**src/rtl/pipeline_pkg.sv**
```systemverilog
// rtl/pipeline_pkg.sv - shared state encoding and forward-select codes for the hazard sequencer
package pipeline_pkg;

  typedef enum logic [1:0] {
    RUN    = 2'd0,
    LSTALL = 2'd1,
    FLUSH  = 2'd2,
    HALT   = 2'd3
  } hz_state_t;

  localparam logic [1:0] FWD_REG = 2'd0;
  localparam logic [1:0] FWD_S2  = 2'd1;
  localparam logic [1:0] FWD_S3  = 2'd2;
  localparam logic [1:0] FWD_S4  = 2'd3;

  // Youngest producer wins: S2 holds the newest value for a register.
  function automatic logic [1:0] fwd_pick(input logic m2, input logic m3, input logic m4);
    if (m2)      return FWD_S2;
    else if (m3) return FWD_S3;
    else if (m4) return FWD_S4;
    else         return FWD_REG;
  endfunction

endpackage

```
**src/rtl/pipeline_hazard_ctrl_if.sv**
```systemverilog
// rtl/pipeline_hazard_ctrl_if.sv - pipeline stage status in, stall/squash/forward controls out
interface pipeline_hazard_ctrl_if #(
  parameter int CNT_W = 16
);
  logic [2:0]       used_RmRnRd_1out;
  logic [2:0]       num_Rm_1out;
  logic [2:0]       num_Rn_1out;
  logic [2:0]       num_Rd_1out;
  logic             write_2out;
  logic [2:0]       writenum_2out;
  logic             loads_2out;
  logic             write_3out;
  logic [2:0]       writenum_3out;
  logic             write_out;
  logic [2:0]       writenum_out;
  logic             branch_taken;
  logic             halt_req;

  logic             update_1in;
  logic             fetch_next_in;
  logic [4:1]       rst_p;
  logic [1:0]       fwd_Rm;
  logic [1:0]       fwd_Rn;
  logic [1:0]       fwd_Rd;
  logic [CNT_W-1:0] stall_cnt;
  logic [CNT_W-1:0] flush_cnt;

  modport master (
    output used_RmRnRd_1out, num_Rm_1out, num_Rn_1out, num_Rd_1out,
    output write_2out, writenum_2out, loads_2out, write_3out, writenum_3out,
    output write_out, writenum_out, branch_taken, halt_req,
    input  update_1in, fetch_next_in, rst_p, fwd_Rm, fwd_Rn, fwd_Rd,
    input  stall_cnt, flush_cnt
  );

  modport slave (
    input  used_RmRnRd_1out, num_Rm_1out, num_Rn_1out, num_Rd_1out,
    input  write_2out, writenum_2out, loads_2out, write_3out, writenum_3out,
    input  write_out, writenum_out, branch_taken, halt_req,
    output update_1in, fetch_next_in, rst_p, fwd_Rm, fwd_Rn, fwd_Rd,
    output stall_cnt, flush_cnt
  );

endinterface

```
**src/rtl/fwd_select.sv**
```systemverilog
// rtl/fwd_select.sv - per-operand producer match and forward-source priority select
module fwd_select (
  input  logic       used_i,
  input  logic [2:0] num_i,
  input  logic       wr2_i,
  input  logic [2:0] wn2_i,
  input  logic       ld2_i,
  input  logic       wr3_i,
  input  logic [2:0] wn3_i,
  input  logic       ld3_i,
  input  logic       wr4_i,
  input  logic [2:0] wn4_i,
  output logic [1:0] sel_o,
  output logic       load_use_o
);
  import pipeline_pkg::*;

  logic m2, m3, m4;

  assign m2 = used_i & wr2_i & (wn2_i == num_i);
  assign m3 = used_i & wr3_i & (wn3_i == num_i);
  assign m4 = used_i & wr4_i & (wn4_i == num_i);

  // A load's data is not on the S2/S3 result path yet, so those matches cannot forward.
  assign sel_o      = fwd_pick(m2 & ~ld2_i, m3 & ~ld3_i, m4);
  assign load_use_o = m2 & ld2_i;

endmodule

```
**src/rtl/pipeline_hazard_ctrl.sv**
```systemverilog
// rtl/pipeline_hazard_ctrl.sv - 5-stage pipeline sequencer: load-use interlock, branch flush, halt, counters
module pipeline_hazard_ctrl #(
  parameter int         LOAD_BUBBLES = 2,
  parameter logic [3:0] FLUSH_MASK   = 4'b0111,
  parameter int         CNT_W        = 16
) (
  input  logic                  clk,
  input  logic                  rst,
  pipeline_hazard_ctrl_if.slave hz
);
  import pipeline_pkg::*;

  localparam logic [1:0] BUB_INIT = 2'(LOAD_BUBBLES - 1);

  hz_state_t        state_q, state_d;
  logic [1:0]       bub_q, bub_d;
  logic             pend_q, pend_d;
  logic             loads_3q, loads_3d;
  logic             live_q;
  logic [CNT_W-1:0] stall_q, stall_d;
  logic [CNT_W-1:0] flush_q, flush_d;

  logic             upd, fet;
  logic [4:1]       rp;
  logic [1:0]       sel_m, sel_n, sel_d;
  logic [2:0]       lu;
  logic             load_use;

  fwd_select u_fwd_rm (
    .used_i(hz.used_RmRnRd_1out[2]), .num_i(hz.num_Rm_1out),
    .wr2_i(hz.write_2out), .wn2_i(hz.writenum_2out), .ld2_i(hz.loads_2out),
    .wr3_i(hz.write_3out), .wn3_i(hz.writenum_3out), .ld3_i(loads_3q),
    .wr4_i(hz.write_out),  .wn4_i(hz.writenum_out),
    .sel_o(sel_m), .load_use_o(lu[2])
  );

  fwd_select u_fwd_rn (
    .used_i(hz.used_RmRnRd_1out[1]), .num_i(hz.num_Rn_1out),
    .wr2_i(hz.write_2out), .wn2_i(hz.writenum_2out), .ld2_i(hz.loads_2out),
    .wr3_i(hz.write_3out), .wn3_i(hz.writenum_3out), .ld3_i(loads_3q),
    .wr4_i(hz.write_out),  .wn4_i(hz.writenum_out),
    .sel_o(sel_n), .load_use_o(lu[1])
  );

  fwd_select u_fwd_rd (
    .used_i(hz.used_RmRnRd_1out[0]), .num_i(hz.num_Rd_1out),
    .wr2_i(hz.write_2out), .wn2_i(hz.writenum_2out), .ld2_i(hz.loads_2out),
    .wr3_i(hz.write_3out), .wn3_i(hz.writenum_3out), .ld3_i(loads_3q),
    .wr4_i(hz.write_out),  .wn4_i(hz.writenum_out),
    .sel_o(sel_d), .load_use_o(lu[0])
  );

  assign load_use = |lu;

  // live_q stays low for the first cycle after reset release, keeping every stage squashed.
  always_comb begin
    upd = 1'b0;
    fet = 1'b0;
    rp  = 4'b1111;
    if (live_q) begin
      case (state_q)
        RUN: begin
          upd = 1'b1;
          fet = 1'b1;
          rp  = 4'b0000;
        end
        LSTALL: rp = 4'b0010;
        FLUSH: begin
          upd = 1'b1;
          fet = 1'b1;
          rp  = {1'b0, FLUSH_MASK[2:0]};
        end
        HALT: rp = 4'b0000;
        default: rp = 4'b1111;
      endcase
    end
  end

  always_comb begin
    state_d = state_q;
    bub_d   = bub_q;
    pend_d  = pend_q;
    if (live_q) begin
      case (state_q)
        RUN: begin
          if (hz.branch_taken) begin
            state_d = FLUSH;
          end else if (hz.halt_req) begin
            state_d = HALT;
          end else if (load_use) begin
            state_d = LSTALL;
            bub_d   = BUB_INIT;
          end
        end
        LSTALL: begin
          if (hz.branch_taken) begin
            state_d = FLUSH;
            bub_d   = 2'd0;
          end else if (bub_q == 2'd0) begin
            state_d = RUN;
          end else begin
            bub_d = bub_q - 2'd1;
          end
        end
        FLUSH: state_d = RUN;
        HALT: begin
          // A branch resolved while frozen is held until the freeze lifts.
          if (!hz.halt_req) begin
            state_d = (pend_q | hz.branch_taken) ? FLUSH : RUN;
            pend_d  = 1'b0;
          end else if (hz.branch_taken) begin
            pend_d = 1'b1;
          end
        end
        default: state_d = RUN;
      endcase
    end
  end

  always_comb begin
    loads_3d = rp[3] ? 1'b0 : hz.loads_2out;
    stall_d  = stall_q;
    flush_d  = flush_q;
    if (live_q && !upd && !(&stall_q)) stall_d = stall_q + CNT_W'(1);
    if (state_d == FLUSH && state_q != FLUSH && !(&flush_q)) flush_d = flush_q + CNT_W'(1);
  end

  always_ff @(posedge clk or negedge rst) begin
    if (!rst) begin
      state_q  <= RUN;
      bub_q    <= 2'd0;
      pend_q   <= 1'b0;
      loads_3q <= 1'b0;
      live_q   <= 1'b0;
      stall_q  <= '0;
      flush_q  <= '0;
    end else begin
      state_q  <= state_d;
      bub_q    <= bub_d;
      pend_q   <= pend_d;
      loads_3q <= loads_3d;
      live_q   <= 1'b1;
      stall_q  <= stall_d;
      flush_q  <= flush_d;
    end
  end

  assign hz.update_1in    = upd;
  assign hz.fetch_next_in = fet;
  assign hz.rst_p         = rp;
  assign hz.fwd_Rm        = live_q ? sel_m : FWD_REG;
  assign hz.fwd_Rn        = live_q ? sel_n : FWD_REG;
  assign hz.fwd_Rd        = live_q ? sel_d : FWD_REG;
  assign hz.stall_cnt     = stall_q;
  assign hz.flush_cnt     = flush_q;

endmodule

```
**src/flat_wrapper.sv**
```systemverilog
// flat-port wrapper written by rule: the top's interface ports become plain ports
module pipeline_hazard_ctrl_flat import pipeline_pkg::*;
#(
  parameter int         LOAD_BUBBLES = 2,
  parameter logic [3:0] FLUSH_MASK   = 4'b0111,
  parameter int         CNT_W        = 16
)
  (clk, rst, hz_used_RmRnRd_1out, hz_num_Rm_1out, hz_num_Rn_1out, hz_num_Rd_1out, hz_write_2out, hz_writenum_2out, hz_loads_2out, hz_write_3out, hz_writenum_3out, hz_write_out, hz_writenum_out, hz_branch_taken, hz_halt_req, hz_update_1in, hz_fetch_next_in, hz_rst_p, hz_fwd_Rm, hz_fwd_Rn, hz_fwd_Rd, hz_stall_cnt, hz_flush_cnt);
  pipeline_hazard_ctrl_if #(.CNT_W(CNT_W)) hz_i ();
  input  logic clk;
  input  logic rst;
  input wire logic [$bits(hz_i.used_RmRnRd_1out)-1:0] hz_used_RmRnRd_1out;
  input wire logic [$bits(hz_i.num_Rm_1out)-1:0] hz_num_Rm_1out;
  input wire logic [$bits(hz_i.num_Rn_1out)-1:0] hz_num_Rn_1out;
  input wire logic [$bits(hz_i.num_Rd_1out)-1:0] hz_num_Rd_1out;
  input wire logic [$bits(hz_i.write_2out)-1:0] hz_write_2out;
  input wire logic [$bits(hz_i.writenum_2out)-1:0] hz_writenum_2out;
  input wire logic [$bits(hz_i.loads_2out)-1:0] hz_loads_2out;
  input wire logic [$bits(hz_i.write_3out)-1:0] hz_write_3out;
  input wire logic [$bits(hz_i.writenum_3out)-1:0] hz_writenum_3out;
  input wire logic [$bits(hz_i.write_out)-1:0] hz_write_out;
  input wire logic [$bits(hz_i.writenum_out)-1:0] hz_writenum_out;
  input wire logic [$bits(hz_i.branch_taken)-1:0] hz_branch_taken;
  input wire logic [$bits(hz_i.halt_req)-1:0] hz_halt_req;
  output wire logic [$bits(hz_i.update_1in)-1:0] hz_update_1in;
  output wire logic [$bits(hz_i.fetch_next_in)-1:0] hz_fetch_next_in;
  output wire logic [$bits(hz_i.rst_p)-1:0] hz_rst_p;
  output wire logic [$bits(hz_i.fwd_Rm)-1:0] hz_fwd_Rm;
  output wire logic [$bits(hz_i.fwd_Rn)-1:0] hz_fwd_Rn;
  output wire logic [$bits(hz_i.fwd_Rd)-1:0] hz_fwd_Rd;
  output wire logic [$bits(hz_i.stall_cnt)-1:0] hz_stall_cnt;
  output wire logic [$bits(hz_i.flush_cnt)-1:0] hz_flush_cnt;
  assign hz_i.used_RmRnRd_1out = hz_used_RmRnRd_1out;
  assign hz_i.num_Rm_1out = hz_num_Rm_1out;
  assign hz_i.num_Rn_1out = hz_num_Rn_1out;
  assign hz_i.num_Rd_1out = hz_num_Rd_1out;
  assign hz_i.write_2out = hz_write_2out;
  assign hz_i.writenum_2out = hz_writenum_2out;
  assign hz_i.loads_2out = hz_loads_2out;
  assign hz_i.write_3out = hz_write_3out;
  assign hz_i.writenum_3out = hz_writenum_3out;
  assign hz_i.write_out = hz_write_out;
  assign hz_i.writenum_out = hz_writenum_out;
  assign hz_i.branch_taken = hz_branch_taken;
  assign hz_i.halt_req = hz_halt_req;
  assign hz_update_1in = hz_i.update_1in;
  assign hz_fetch_next_in = hz_i.fetch_next_in;
  assign hz_rst_p = hz_i.rst_p;
  assign hz_fwd_Rm = hz_i.fwd_Rm;
  assign hz_fwd_Rn = hz_i.fwd_Rn;
  assign hz_fwd_Rd = hz_i.fwd_Rd;
  assign hz_stall_cnt = hz_i.stall_cnt;
  assign hz_flush_cnt = hz_i.flush_cnt;
  pipeline_hazard_ctrl #(.LOAD_BUBBLES(LOAD_BUBBLES), .FLUSH_MASK(FLUSH_MASK), .CNT_W(CNT_W)) u_core (.clk(clk), .rst(rst), .hz(hz_i));
endmodule
```
**config.mk**
```make
export PLATFORM = ihp-sg13g2
export DESIGN_NAME = pipeline_hazard_ctrl_flat
export DESIGN_NICKNAME = d
export VERILOG_FILES = /design/src/rtl/pipeline_pkg.sv /design/src/rtl/pipeline_hazard_ctrl_if.sv /design/src/rtl/fwd_select.sv /design/src/rtl/pipeline_hazard_ctrl.sv /design/src/flat_wrapper.sv
export SDC_FILE = /design/constraint.sdc
export NUM_CORES = 1
export LEC_CHECK = 0
export BUFFER_PORTS_ARGS = -buffer_cell sg13g2_buf_2
export CAP_MARGIN = 20
export CORE_MARGIN = 25
export CORE_UTILIZATION = 54
export DETAILED_ROUTE_END_ITERATION = 10
export PLACE_DENSITY = 0.82
export SLEW_MARGIN = 10
export SYNTH_ARGS = -nofsm -noshare
export SYNTH_HDL_FRONTEND = slang
export SYNTH_HIERARCHICAL = 1
export SYNTH_SLANG_ARGS = --single-unit
```
**constraint.sdc**
```tcl
create_clock -name clk -period 1.64 [get_ports clk]
set_clock_uncertainty 0.15 [all_clocks]
set_input_delay 0 -clock clk [delete_from_list [all_inputs] [get_ports clk]]
set_output_delay 0 -clock clk [all_outputs]
set_load 0.02 [all_outputs]
```
Word-level counts from Yosys, hierarchy flattened
Index checks and enable logic that the tools add are counted.
- output and inout bits: 44
- logic and storage cells: 110
- input bits: 29
- flip-flop bits (word level): 39
- eq/ne operators: 19
- bitwise operators: 30
- add/subtract/negate cells: 3
- muxes and demuxes: 34
- reductions and logical operators: 17
- operator list (cell ; number):
    2-bit 2-to-1 mux ; 25
    16-bit by 1-bit adder with 16-bit output, second input constant ; 2
    16-bit AND reduction ; 2
    1-bit bitwise AND ; 27
    3-bit equality test ; 9
    4-bit case mux with 3 select lines ; 1
    2-bit inequality test, second input constant ; 4
    2-bit case mux with 4 select lines ; 1
    2-bit equality test, second input constant ; 3
    6-bit AND reduction ; 1
    1-bit 2-to-1 mux ; 5
    1-bit logical AND ; 4
    2-bit logical NOT ; 2
    4-bit 2-to-1 mux ; 1
    2-bit case mux with 2 select lines ; 1
    2-bit OR reduction ; 2
    1-bit logical NOT ; 3
    3-bit inequality test, second input constant ; 1
    3-bit AND reduction ; 1
    3-bit OR reduction ; 1
    2-bit by 1-bit equality test with 1-bit output, second input constant ; 1
    2-bit by 1-bit inequality test with 1-bit output, second input constant ; 1
    1-bit NOT ; 2
    2-bit nonzero test ; 1
    2 further kinds ; 2

Depth between registers and ports, before layout
Gate-level depths: netlist (run 1).
- depth after elaboration: 12
- gate-level depth with buffers: 10

Cells and area by module
The synthesis (run 1) kept the hierarchy.
- modules (own cells, without submodules) (module ; cells an instance ; seq. area each (µm²) ; area an instance (µm²) ; instances):
    pipeline_hazard_ctrl ; 203 ; 1910.6 ; 3514.5 ; 1
    fwd_select ; 22 ; 0.0 ; 264.9 ; 3

Worst setup path before layout (run 1)
No wires, ideal clock.
- path kind: reg2reg
- from: reg u_core.stall_q[4], in the netlist u_core/hz.stall_cnt[4]
- to: reg u_core.stall_q[12], in the netlist u_core/hz.stall_cnt[12]
- setup time: 0.125 ns
- cell stages (with the launch flop): 7
- setup slack: 0.191 ns
- required time: 1.365 ns
- data arrival time: 1.174 ns
- period minus slack after synthesis: 1.449 ns
- path buffers: 0
- cell sequence: dfrbpq_1 and4_1 nand4_1 nor2_2 nand4_1 nor3_2 xor2_1
- cells in the longest elaborated chain, start to end: 3
- RTL lines (element ; RTL line ; RTL):
    start: declaration ; pipeline_hazard_ctrl.sv:20 ; logic [CNT_W-1:0] stall_q, stall_d;
    start signal: assignment ; pipeline_hazard_ctrl.sv:143 ; stall_q <= stall_d;
    parallel branches: the longest is 3 deep, another holds 16-bit by 1-bit adder with 16-bit output ; n/a ;
Parallel ways; which one is timed is not known.
A chain may end at the register's enable or synchronous reset.

Worst setup path in the final report (run 1)
- from: reg u_core.flush_q[0], in the netlist u_core/hz.flush_cnt[0]
- to: reg u_core.flush_q[0], in the netlist u_core/hz.flush_cnt[0]
- cells in the longest elaborated chain, start to end: 3
- RTL lines (element ; RTL line ; RTL):
    start: declaration ; pipeline_hazard_ctrl.sv:21 ; logic [CNT_W-1:0] flush_q, flush_d;
    start signal: assignment ; pipeline_hazard_ctrl.sv:144 ; flush_q <= flush_d;
    parallel branches: the longest is 3 deep, another holds 16-bit by 1-bit adder with 16-bit output ; n/a ;
Parallel ways; which one is timed is not known.

==> Implementation_results.wiki, run 1 <==
{| class="wikitable"
! Metric !! Value
|-
| Final cycle utilization of the critical path || 93.4%
|-
| Critical path data arrival time || 1.48 ns
|-
| Portion of total power attributed to sequential cells || 60.8%
|-
| Half-perimeter wire length after detailed placement || 7510 um
|-
| Final setup vio count || 0
|-
| Pin count of the biggest net entering global routing || 9
|-
| Run status || complete, no violations
|-
| Parity-gate share of the synthesized area counting xor and xnor cells || 16.2%
|-
| Number of warnings issued by yosys || 7
|-
| Total wire length after detailed routing || 9160 um
|-
| Kind of launch point of the worst setup path || flip-flop
|-
| Total power density per cell area || 523 nW/um2
|-
| Worst slew pin tran || 0.268 ns
|-
| Per-instance average area after synthesis || 16.0 um2
|-
| Routed length per placed instance || 24.8 um
|-
| Core ar. || 7720 um2
|-
| Proportion of synthesized area in mux cells || 0.842%
|-
| Final number of hold-violating endpoints || 0
|-
| Final routed DRC violation total || 0
|-
| Final Max Slew Viols || 0
|-
| Clock Latency Late Sink || 0.22 ns
|-
| Antenna viol nets, final || 0
|-
| Net Sw Frac || 26.1%
|-
| H-tree depth reported by CTS || 3
|-
| Min cycle time layout || 1.53 ns
|-
| Clock root buffer || sg13g2_buf_4
|-
| Std-Cell Rows || 23
|-
| Portion of total power attributed to combinational logic || 24.5%
|-
| Worst vdd ir || 0.00486 V
|-
| Aggregate global-route resource usage || 6.49%
|-
| Count of inserted antenna diode cells || 0
|-
| Clock tree from TritonCTS || built
|-
| Layout area overhead || 22.3%
|-
| Required time reported for the critical path endpoint || 1.59 ns
|-
| Register bit count reported by yosys || 39
|-
| CTS Buf Count || 9
|-
| Sw Pwr || 0.719 mW
|-
| Dpl cell area || 5030 um2
|-
| Initial DRT Pass Iterations || 4
|-
| Capture instance of the worst register-to-register path || u_core/hz.flush_cnt[0]
|-
| Sequential area share after synthesis || 44.3%
|-
| Cell leakage power || 181 nW
|-
| Simple-Gate Fraction of Synth Area || 28.2%
|-
| RSZ-0062 raised after global routing || yes
|-
| Total of max-cap violations || 0
|-
| Biggest fanout along the worst timing path || 7
|-
| Number of distinct standard cells referenced by the synthesized netlist || 27
|-
| Mapped Area || 4310 um2
|-
| Syn nets || 298
|-
| Setup TNS after final layout || 0 ns
|-
| First-iteration detailed-routing DRC count || 145
|-
| Part of the power in the clock network || 14.7%
|-
| Hold path startpoint || u_core/bub_q[1]
|-
| Fmax achieved || 653 MHz
|-
| Via count of the first global-routing pass || 2225
|-
| Die Ht || 139 um
|-
| Worst reg-to-reg path cell count || 7
|-
| Worst hold path cell count || 2
|-
| Number of max-fanout violations in the final report || 0
|-
| Clk pin slew, worst setup/hold paths || 0.04 ns
|-
| Sinks on the clock net || 39
|-
| Overall power || 2.76 mW
|-
| Crit end category || flip-flop
|-
| IO Pins || 73
|-
| Initial antenna violation count || 0
|-
| Placed cell count || 352
|-
| Maximum buffer depth of the clock tree || 2
|-
| Path category of the worst min-delay check || flip-flop to flip-flop
|-
| Core Util, Final || 68.3%
|-
| Dpl ws || 0.0204 ns
|-
| Die X-Extent || 139 um
|-
| Worst setup startpoint || u_core/hz.flush_cnt[0]
|-
| Hold EP || u_core/bub_q[1]
|-
| Setup slack of the most critical reg-to-reg path || 0.11 ns
|-
| Count of buffers inserted at the top-level ports || 72
|-
| Post-layout net count || 399
|-
| Die Footprint || 19400 um2
|-
| Leftover overflow at the end of global routing || 0
|-
| Worst setup path category || flip-flop to flip-flop
|-
| Main combinational cell family by area after synthesis || simple AND/OR/NAND/NOR gates
|-
| Routed via count divided by cell count || 6.03
|-
| Complex-gate fraction of the synthesized area || 6.86%
|-
| First-pass GRT wire length || 14300 um
|-
| Starting utilization of the core area || 55.8%
|-
| Tap Count || 0
|-
| Number of cells produced by synthesis || 269
|-
| Number of non-filler instances in the completed layout || 369
|-
| Internal power consumption || 2.04 mW
|-
| Max-Slew Margin vs Limit || 89.3%
|-
| Startpoint of the worst register-to-register path || u_core/hz.flush_cnt[0]
|-
| Worst hold margin || 0.139 ns
|-
| Post-layout worst setup margin || 0.108 ns
|-
| GPL Wtd Cong || 0.545
|-
| Via count of the routed design || 2226
|-
| Share of layout cells above drive strength 1 || 25.5%
|-
| Final Instance Area || 5270 um2
|}
==> flip-flops by register name, summed over array words and instances (netlist names) <==
register / cells
u_core/hz.flush_cnt: 16
u_core/pend_q: 1
u_core/loads_3q: 1
u_core/state_q: 2
u_core/live_q: 1
u_core/bub_q: 2
u_core/hz.stall_cnt: 16
==> cell type report <==
cell class,instances,area (um2)
Timing Repair Buffer,95,869
Tie cell,1,7.26
Inverter,18,98.0
Sequential cell,39,1910
Clock inverter,1,5.44
Fill cell,389,2450
Multi-Input combinational cell,206,2250
Clock buffer,9,131
==> worst max-delay path: stages, from the launching register on <==
cell	delay, ns
sg13g2_dfrbpq_1	0.23
sg13g2_nand4_1	0.25
sg13g2_nor3_1	0.19
sg13g2_nand4_1	0.16
sg13g2_nand4_1	0.11
sg13g2_buf_2	0.14
sg13g2_buf_1	0.10
sg13g2_xnor2_1	0.08
==> Yosys cell counts <==
cell type        count  area share (%)
sg13g2_nor3_2        2            0.76
sg13g2_inv_1        18             2.3
sg13g2_o21ai_1      11             2.3
sg13g2_nand4_1      15             3.8
sg13g2_a22oi_1       4             1.0
sg13g2_buf_4         2            0.67
sg13g2_nor2b_1       7             1.5
sg13g2_nand3_1      13             2.7
sg13g2_nand2_1      22             3.7
sg13g2_xor2_1       31              10
sg13g2_mux2_1        2            0.84
sg13g2_nor3_1       10             2.1
sg13g2_nor4_1        1            0.25
sg13g2_and3_1        4             1.2
sg13g2_nand2b_1      3            0.63
sg13g2_nor4_2        4             2.0
sg13g2_nor2_1       19             3.2
sg13g2_dfrbpq_1     39              44
sg13g2_a21o_1        2            0.59
sg13g2_xnor2_1      17             5.7
sg13g2_buf_1         3            0.51
sg13g2_or2_1         2            0.42
sg13g2_nor2_2        4             1.0
sg13g2_tiehi         1            0.17
sg13g2_a21oi_1      14             2.9
sg13g2_and4_1        7             2.4
sg13g2_and2_1       12             2.5
==> how the worst max path moves through the flow <==
stage / depth (start not counted) / endpoint / slack (ns)
after floorplan: 6 / u_core/hz.stall_cnt[12] / 0.19
after global placement: 11 / u_core/hz.flush_cnt[2] / 0.09
after detailed placement: 11 / u_core/hz.flush_cnt[11] / 0.02
after CTS: 10 / u_core/hz.flush_cnt[2] / 0.1
after global routing: 7 / u_core/hz.flush_cnt[0] / -0.02
final: 7 / u_core/hz.flush_cnt[0] / 0.11
==> layout by cell type (no fill, tap or decap), drive strengths merged <==
| cell | count |
|---|---|
| a21o | 2 |
| xnor2 | 17 |
| xor2 | 31 |
| nor3 | 12 |
| dfrbpq | 39 |
| nand4 | 15 |
| inv | 19 |
| nand2b | 3 |
| nand2 | 22 |
| o21ai | 11 |
| nand3 | 13 |
| nor2b | 7 |
| mux2 | 2 |
| a21oi | 14 |
| nor2 | 23 |
| or2 | 2 |
| buf | 99 |
| and4 | 7 |
| nor4 | 5 |
| and2 | 12 |
| dlygate4sd3 | 5 |
| a22oi | 4 |
| tiehi | 1 |
| and3 | 4 |
==> power groups by stage <==
stage / clock, mW / sequential [mW] / combinational (mW)
3_5_place_dp: 0 / 1.69 / 0.647
5_1_grt: 0.446 / 1.70 / 0.746
6_report: 0.404 / 1.68 / 0.676
4_1_cts: 0.412 / 1.67 / 0.671
3_3_place_gp: 0 / 1.68 / 0.632
2_1_floorplan: 0 / 1.75 / 0.298
==> layer usage <==
metal / wire, um / vias to the layer above / track usage, %
Metal5: 7 / - / 0
Metal4: 328 / 2 / 0.117
Metal3: 3730 / 66 / 9.45
Metal2: 5100 / 1008 / 17.3
Metal1: - / 1150 / -
==> cells by family (layout without fill, tap and decap cells) <==
| logic type | count (synthesis) | after routing |
|---|---|---|
| simple gates | 125 | 125 |
| compound gates | 31 | 31 |
| mux | 2 | 2 |
| buf+inv | 23 | 123 |
| other cells | 1 | 1 |
| xor+xnor | 48 | 48 |
| flops | 39 | 39 |
==> repair_timing <==
action / CTS / global route
setup buffers: 0 / 2
resized for setup: 0 / 3
hold buffers: 5 / 0
setup endpoints to repair: 0 / 8
hold endpoints to repair: 9 / 0
Note: power is estimated with default switching activity, not from simulation.
==> inputs of run 2 (changes only) <==
--- a/config.mk
+++ b/config.mk
@@ -7,6 +7,7 @@
 export LEC_CHECK = 0
 export BUFFER_PORTS_ARGS = -buffer_cell sg13g2_buf_2
 export CAP_MARGIN = 20
+export CORE_ASPECT_RATIO = 0.9
 export CORE_MARGIN = 25
 export CORE_UTILIZATION = 54
 export DETAILED_ROUTE_END_ITERATION = 10
==> run 2 against run 1 <==
Effect of this change:
- total power is 0.12% lower
- count of clock-buffer cells in the layout stayed put
- setup slack better by 0.036 ns
- worst hold slack worse by 0.0042 ns
- final cell count is 0.81% lower
- global-route usage is 0.10 points lower
- fmax is 2.4% higher
- cell area is 0.41% lower
==> Implementation_results.wiki, run 2 (synthesis gave the netlist of run 1 again) <==
{| class="wikitable"
! Metric !! Value
|-
| Overall power || 2.75 mW (-0.12%)
|-
| Routed length per placed instance || 24.4 um (-1.7%)
|-
| Core ar. || 7780 um2 (+0.82%)
|-
| Worst hold margin || 0.135 ns (-0.00419 ns)
|-
| Filler Cell Count || 391 (+0.51%)
|-
| Worst slew pin tran || 0.350 ns (+0.0816 ns)
|-
| Die Ht || 135 um (-3.3%)
|-
| Count of buffers inserted at the top-level ports || 72 (unchanged)
|-
| Aggregate global-route resource usage || 6.39% (-0.10 points)
|-
| Sw Pwr || 0.721 mW (+0.31%)
|-
| Layout area overhead || 21.8%
|-
| Maximum buffer depth of the clock tree || 2 (unchanged)
|-
| Portion of total power attributed to sequential cells || 61.1% (+0.3 points)
|-
| Net Sw Frac || 26.2% (+0.11 points)
|-
| Sinks on the clock net || 39 (unchanged)
|-
| RSZ-0062 raised after global routing || no
|-
| Seq. cell area || 1910 um2 (unchanged)
|-
| Total of max-cap violations || 0 (unchanged)
|-
| Clock Latency Late Sink || 0.23 ns (about the same)
|-
| Half-perimeter wire length after detailed placement || 7500 um (-0.13%)
|-
| Portion of total power attributed to combinational logic || 24.2% (-0.3 points)
|-
| Run status || complete, no violations
|-
| Routed via count divided by cell count || 5.83 (-3.4%)
|-
| Clock tree from TritonCTS || built
|-
| Leftover overflow at the end of global routing || 0 (unchanged)
|-
| First-iteration detailed-routing DRC count || 124 (-14%)
|-
| Final setup vio count || 0 (unchanged)
|-
| Final Max Slew Viols || 0 (unchanged)
|-
| Number of post-CTS setup repair buffers || 0 (unchanged)
|-
| Starting utilization of the core area || 55.4% (-0.46 points)
|-
| Via count of the routed design || 2132 (-4.2%)
|-
| Leading cell types in the layout, fill and taps excluded || sg13g2_buf_2, sg13g2_dfrbpq_1, sg13g2_xor2_1
|-
| Number of max-fanout violations in the final report || 0 (unchanged)
|-
| Dpl ws || 0.0439 ns (+0.0235 ns)
|-
| Core Util, Final || 67.4% (-0.84 points)
|-
| Final routed DRC violation total || 0 (unchanged)
|-
| Share of layout cells above drive strength 1 || 25.7% (+0.21 points)
|-
| CTS Buf Count || 9 (unchanged)
|-
| Internal power consumption || 2.03 mW (-0.27%)
|-
| Post-layout net count || 396 (-0.75%)
|-
| Kind of launch point of the worst setup path || input pin
|-
| Count of inserted antenna diode cells || 0 (unchanged)
|-
| Worst setup path category || input pin to flip-flop
|-
| Antenna viol nets, final || 0 (unchanged)
|-
| Clock root buffer || sg13g2_buf_4
|-
| Die Footprint || 19400 um2 (about the same)
|-
| Cell leakage power || 185 nW (+2.2%)
|-
| Pin count of the biggest net entering global routing || 9 (unchanged)
|-
| Post-layout worst setup margin || 0.144 ns (+0.0359 ns)
|-
| IO Pins || 73 (unchanged)
|-
| Max-Slew Margin vs Limit || 86.1% (-3.3 points)
|-
| Biggest fanout along the worst timing path || 8 (+1)
|-
| Die X-Extent || 144 um (+3.5%)
|-
| Clk pin slew, worst setup/hold paths || 0.04 ns (about the same)
|-
| Part of the power in the clock network || 14.8% (about the same)
|-
| Initial antenna violation count || 0 (unchanged)
|-
| Std-Cell Rows || 22 (-4.3%)
|-
| Tap Count || 0 (unchanged)
|-
| Path category of the worst min-delay check || flip-flop to flip-flop
|-
| Final number of hold-violating endpoints || 0 (unchanged)
|-
| Crit end category || flip-flop
|-
| Required time reported for the critical path endpoint || 1.59 ns (about the same)
|-
| Total wire length after detailed routing || 8930 um (-2.5%)
|-
| H-tree depth reported by CTS || 3 (unchanged)
|-
| Area taken by multi-input logic gates || 2250 um2 (unchanged)
|-
| Initial DRT Pass Iterations || 4 (unchanged)
|-
| Setup TNS after final layout || 0 ns (unchanged)
|-
| GPL Wtd Cong || 0.510 (-6.5%)
|-
| Critical path data arrival time || 1.45 ns (-0.03 ns)
|-
| Total power density per cell area || 524 nW/um2 (+0.30%)
|-
| Fmax achieved || 668 MHz (+2.4%)
|-
| Worst vdd ir || 0.00439 V (-9.7%)
|-
| Most frequent standard cell in the layout excluding fill and tap cells || sg13g2_buf_2
|-
| Min cycle time layout || 1.50 ns (-0.0359 ns)
|-
| Via count of the first global-routing pass || 2183 (-1.9%)
|-
| First-pass GRT wire length || 14000 um (-1.8%)
|-
| Final cycle utilization of the critical path || 91.2% (-2.2 points)
|}
==> run 2: changes by cell type in the layout (fill, tap and decap cells not counted), sizes merged <==
| cell | delta |
|---|---|
| buf | -3 |
==> run 2: per-stage QoR <==
| step | cell area, um2 | cells |
|---|---|---|
| after floorplan | 4310 | 269 |
| after global placement | 5020 | 351 |
| after detailed placement | 5020 | 351 |
| after CTS | 5240 | 366 |
| after global routing | 5250 | 366 |
| final | 5250 | 366 |
==> run 2: final cells by class <==
type | count | share of cell area (%)
inverters | 18 | 1.87
tie cells | 1 | 0.138
clock inverters | 1 | 0.104
repair buffers | 92 | 16.1
clock buffers | 9 | 2.49
multi-input cells | 206 | 42.9
flip-flops and latches | 39 | 36.4
==> run 2: worst max-delay path, stage by stage <==
cell and delay [ns]:
sg13g2_dlygate4sd3_1 0.37, sg13g2_buf_2 0.11, sg13g2_and2_1 0.09, sg13g2_nor4_2 0.15, sg13g2_nand2b_1 0.08, sg13g2_o21ai_1 0.09, sg13g2_nand4_1 0.16, sg13g2_buf_2 0.16
sg13g2_nor3_1 0.12, sg13g2_xor2_1 0.12
==> run 2: routing by layer <==
metal   routed length (um)  part of all wire, %  GRT usage [%]
Metal2                5040                   56           17.2
Metal3                3640                   41           9.45
Metal4                 249                  2.8              0
Metal5                   0                    0              0
==> run 2: power by group through the flow <==
stage / Sequential [mW] / Combinational (mW) / Clock [mW]
final: 1.68 / 0.665 / 0.407
after CTS: 1.68 / 0.668 / 0.418
after detailed placement: 1.70 / 0.646 / 0
after global routing: 1.71 / 0.736 / 0.456
after global placement: 1.69 / 0.630 / 0
after floorplan: 1.75 / 0.298 / 0
==> run 2: worst paths after layout <==
| kind | startpoint | endpoint | slack, ns | cells after the start |
|---|---|---|---|---|
| worst min register to register | u_core/hz.flush_cnt[11] | u_core/hz.flush_cnt[11] | 0.13 | 1 |
| max in group asynchronous | rst | u_core/bub_q[1] | 0.62 | 4 |
| worst min-delay path | u_core/hz.flush_cnt[11] | u_core/hz.flush_cnt[11] | 0.13 | 1 |
| worst max-delay path | hz_loads_2out | u_core/hz.flush_cnt[6] | 0.14 | 10 |
| min in group asynchronous | rst | u_core/hz.flush_cnt[3] | 0.17 | 2 |
| worst max register to register | u_core/hz.stall_cnt[5] | u_core/hz.stall_cnt[9] | 0.20 | 6 |
==> run 2: repair_timing <==
item                       CTS  global route
resized for setup            0             3
setup endpoints to repair    0             2
hold endpoints to repair     7             0
hold buffers                 5             0
==> inputs of run 3 (changes only) <==
--- a/config.mk
+++ b/config.mk
@@ -5,14 +5,15 @@
 export SDC_FILE = /design/constraint.sdc
 export NUM_CORES = 1
 export LEC_CHECK = 0
+export ABC_AREA = 1
 export BUFFER_PORTS_ARGS = -buffer_cell sg13g2_buf_2
 export CAP_MARGIN = 20
 export CORE_ASPECT_RATIO = 0.9
 export CORE_MARGIN = 25
-export CORE_UTILIZATION = 54
+export CORE_UTILIZATION = 55
 export DETAILED_ROUTE_END_ITERATION = 10
 export PLACE_DENSITY = 0.82
-export SLEW_MARGIN = 10
+export SLEW_MARGIN = 30
 export SYNTH_ARGS = -nofsm -noshare
 export SYNTH_HDL_FRONTEND = slang
 export SYNTH_HIERARCHICAL = 1
==> run 3 against run 2 <==
Effect of this change:
- area after synthesis rose by 12%
- combinational power up 19%
- sequential share of layout area fell by 4.9 points
- core utilization increased by 4.1 points
- cell area grew 17%
- via count is 19% higher
- setup slack worse by 0.14 ns
- die area increased by 6.6%
- sequential power down 6%
- register-to-register slack got worse by 0.19 ns
- global-route usage rose by 0.29 points
- critical path type is now flip-flop to flip-flop
- largest power group unchanged
==> Implementation_results.wiki, run 3 <==
{| class="wikitable"
! Metric !! Value
|-
| Max-Slew Margin vs Limit || 90.8% (+4.8 points)
|-
| Aggregate global-route resource usage || 6.68% (+0.29 points)
|-
| Post-layout net count || 502 (+27%)
|-
| Total length of routed Metal4 wires || 215 um (-14%)
|-
| Initial antenna violation count || 0 (unchanged)
|-
| Register bit count reported by yosys || 39 (unchanged)
|-
| Tap Count || 0 (unchanged)
|-
| Clock tree from TritonCTS || built
|-
| Total power density per cell area || 463 nW/um2 (-12%)
|-
| Path category of the worst min-delay check || flip-flop to flip-flop
|-
| Kind of launch point of the worst setup path || flip-flop
|-
| Number of warnings issued by yosys || 7 (unchanged)
|-
| Setup slack of the most critical reg-to-reg path || 0.009 ns (-0.19 ns)
|-
| Number of max-fanout violations in the final report || 0 (unchanged)
|-
| Pin count of the biggest net entering global routing || 9 (unchanged)
|-
| Leftover overflow at the end of global routing || 0 (unchanged)
|-
| Cell type contributing the most total cell area after synthesis || sg13g2_dfrbpq_1
|-
| CTS Buf Count || 9 (unchanged)
|-
| Core ar. || 8550 um2 (+9.9%)
|-
| First-iteration detailed-routing DRC count || 190 (+53%)
|-
| Maximum buffer depth of the clock tree || 2 (unchanged)
|-
| Via count of the first global-routing pass || 2511 (+15%)
|-
| Std-Cell Rows || 23 (+4.5%)
|-
| Leading cell types in the layout, fill and taps excluded || sg13g2_buf_2, sg13g2_nand2_1, sg13g2_inv_1
|-
| Critical path data arrival time || 1.58 ns (+0.13 ns)
|-
| Worst setup path category || flip-flop to flip-flop
|-
| Share of layout cells above drive strength 1 || 29.6% (+3.9 points)
|-
| Half-perimeter wire length after detailed placement || 8210 um (+9.5%)
|-
| Final Max Slew Viols || 0 (unchanged)
|-
| Min cycle time layout || 1.63 ns (+0.135 ns)
|-
| Worst slew pin tran || 0.230 ns (-0.120 ns)
|-
| Required time reported for the critical path endpoint || 1.59 ns (about the same)
|-
| Per-instance average area after synthesis || 13.7 um2 (-15%)
|-
| Most common cell in the netlist || sg13g2_nand2_1
|-
| Most frequent standard cell in the layout excluding fill and tap cells || sg13g2_buf_2
|-
| Syn nets || 384 (+29%)
|-
| Starting utilization of the core area || 56.6% (+1.3 points)
|-
| Sequential area share after synthesis || 39.4% (-4.9 points)
|-
| Worst vdd ir || 0.00521 V (+19%)
|-
| Filler Cell Count || 407 (+4.1%)
|-
| Number of distinct standard cells referenced by the synthesized netlist || 28 (+3.7%)
|-
| Via count of the routed design || 2543 (+19%)
|-
| Run status || complete, no violations
|-
| Fmax achieved || 613 MHz (-8.3%)
|-
| Die X-Extent || 149 um (+3.3%)
|-
| Die Footprint || 20700 um2 (+6.6%)
|-
| Layout area overhead || 26.2%
|-
| Initial DRT Pass Iterations || 5 (+1)
|-
| Total of max-cap violations || 0 (unchanged)
|-
| Crit end category || flip-flop
|-
| IO Pins || 73 (unchanged)
|-
| Biggest fanout along the worst timing path || 6 (-2)
|-
| Total wire length after detailed routing || 10200 um (+15%)
|-
| Final routed DRC violation total || 0 (unchanged)
|-
| Worst hold path cell count || 2 (+1)
|-
| RSZ-0062 raised after global routing || yes
|-
| Final cycle utilization of the critical path || 99.5% (+8.2 points)
|-
| Seq. cell area || 1930 um2 (+0.76%)
|-
| Final Instance Area || 6120 um2 (+17%)
|-
| Count of inserted antenna diode cells || 0 (unchanged)
|-
| Sum of Metal3 wire segment lengths after detailed routing || 4080 um (+12%)
|-
| Clock root buffer || sg13g2_buf_4
|-
| Number of cells produced by synthesis || 355 (+32%)
|-
| Routed length per placed instance || 21.4 um (-12%)
|-
| Portion of synthesized cell area occupied by the leading cell type || 39.4% (-4.9 points)
|-
| GPL Wtd Cong || 0.502 (-1.5%)
|-
| Most area-consuming cells after synthesis || sg13g2_dfrbpq_1, sg13g2_xnor2_1, sg13g2_nand2_1
|-
| Setup TNS after final layout || 0 ns (unchanged)
|-
| Final number of hold-violating endpoints || 0 (unchanged)
|-
| Overall power || 2.83 mW (+2.9%)
|-
| Cell leakage power || 189 nW (+2.2%)
|-
| H-tree depth reported by CTS || 3 (unchanged)
|-
| Dpl cell area || 5610 um2 (+12%)
|-
| First-pass GRT wire length || 15500 um (+10%)
|-
| Leading post-synthesis cells by instance count || sg13g2_nand2_1, sg13g2_inv_1, sg13g2_xnor2_1
|-
| Die Ht || 139 um (+3.2%)
|-
| Final setup vio count || 0 (unchanged)
|-
| Antenna viol nets, final || 0 (unchanged)
|-
| Sinks on the clock net || 39 (unchanged)
|-
| Metal2 wire length || 5940 um (+18%)
|-
| Mapped Area || 4850 um2 (+12%)
|-
| Count of buffers inserted at the top-level ports || 72 (unchanged)
|-
| Routed via count divided by cell count || 5.33 (-8.5%)
|-
| Worst reg-to-reg path cell count || 11 (+5)
|-
| Clock Latency Late Sink || 0.23 ns (about the same)
|-
| Area taken by multi-input logic gates || 2620 um2 (+16%)
|-
| Clk pin slew, worst setup/hold paths || 0.05 ns (about the same)
|-
| Most used flip-flop cell after synthesis || sg13g2_dfrbpq_1
|}
## run 3: cell types whose count changed in the layout (fill, tap and decap cells not counted), sizes merged, moves of 7 or more
cell,change
a21oi,-9
and2,-11
and4,-7
buf,+27
inv,+33
nand2,+66
nand3,-8
nand4,-13
nor2,+9
o21ai,+22
xnor2,+31
xor2,-25
## run 3: kinds of logic after synthesis
kind of cell              synth area share, %
AOI/OAI and AO/OA                        8.05
DFF                                      39.4
buffers and inverters                    7.97
xor gates and xnor gates                 16.2
other                                   0.150
and+or+nand+nor                          27.9
muxes                                   0.374
## run 3: path summary, 6_finish.rpt
path,from,end
worst max-delay path,u_core/hz.stall_cnt[0],u_core/hz.stall_cnt[12]
worst min-delay path,u_core/bub_q[1],u_core/bub_q[1]
worst max register to register,u_core/hz.stall_cnt[0],u_core/hz.stall_cnt[12]
worst min register to register,u_core/bub_q[1],u_core/bub_q[1]
max in group asynchronous,rst,u_core/hz.stall_cnt[2]
min in group asynchronous,rst,u_core/hz.flush_cnt[10]
## run 3: cell type report
cell class / count / area share, %
tie: 1 / 0.119
clock buffer: 14 / 2.73
timing repair buffer: 114 / 18.2
clock inverter: 1 / 0.0890
inverter: 51 / 4.63
multi-input combinational: 257 / 42.8
sequential: 39 / 31.5
## run 3: critical path: stages (launching register included)
cell and delay [ns]:
sg13g2_dfrbpq_2 0.20, sg13g2_nand2_2 0.07, sg13g2_nor3_2 0.08, sg13g2_nand4_1 0.16, sg13g2_nor3_2 0.12, sg13g2_nand3_1 0.14, sg13g2_nor3_2 0.16, sg13g2_nand2_2 0.07
sg13g2_nand2_2 0.11, sg13g2_buf_1 0.12, sg13g2_nand2_2 0.05, sg13g2_o21ai_1 0.05
## run 3: per-stage QoR
stage | hold slack, ns | std cells | util, % | setup WS (ns)
finish | 0.157 | 477 | 71.5 | 0.00891
floorplan | -0.0599 | 355 | - | -0.0339
global placement | 0.0447 | 440 | 65.6 | 0.0756
global route | 0.174 | 477 | 71.5 | -0.0834
CTS | 0.153 | 461 | 68.7 | 0.00121
detailed placement | 0.0546 | 440 | 65.6 | -0.0295
## run 3: where the power goes
group	switching [mW]	internal (mW)
combinational	0.432	0.359
clock	0.219	0.237
sequential	0.0903	1.49
total	0.741	2.09
## run 3: per-layer routing
layer	vias to the layer above	part of all wire (%)	track usage, %
Metal5	-	0	0
Metal2	1121	58	17.6
Metal1	1376	-	-
Metal4	0	2.1	0
Metal3	46	40	9.90
## run 3: what timing repair did
action / CTS / global route
setup endpoints to repair: 13 / 29
setup buffers: 1 / 16
pin swaps: 0 / 8
hold buffers: 5 / 0
resized for setup: 1 / 22
endpoints found under the hold margin: 12 / 0
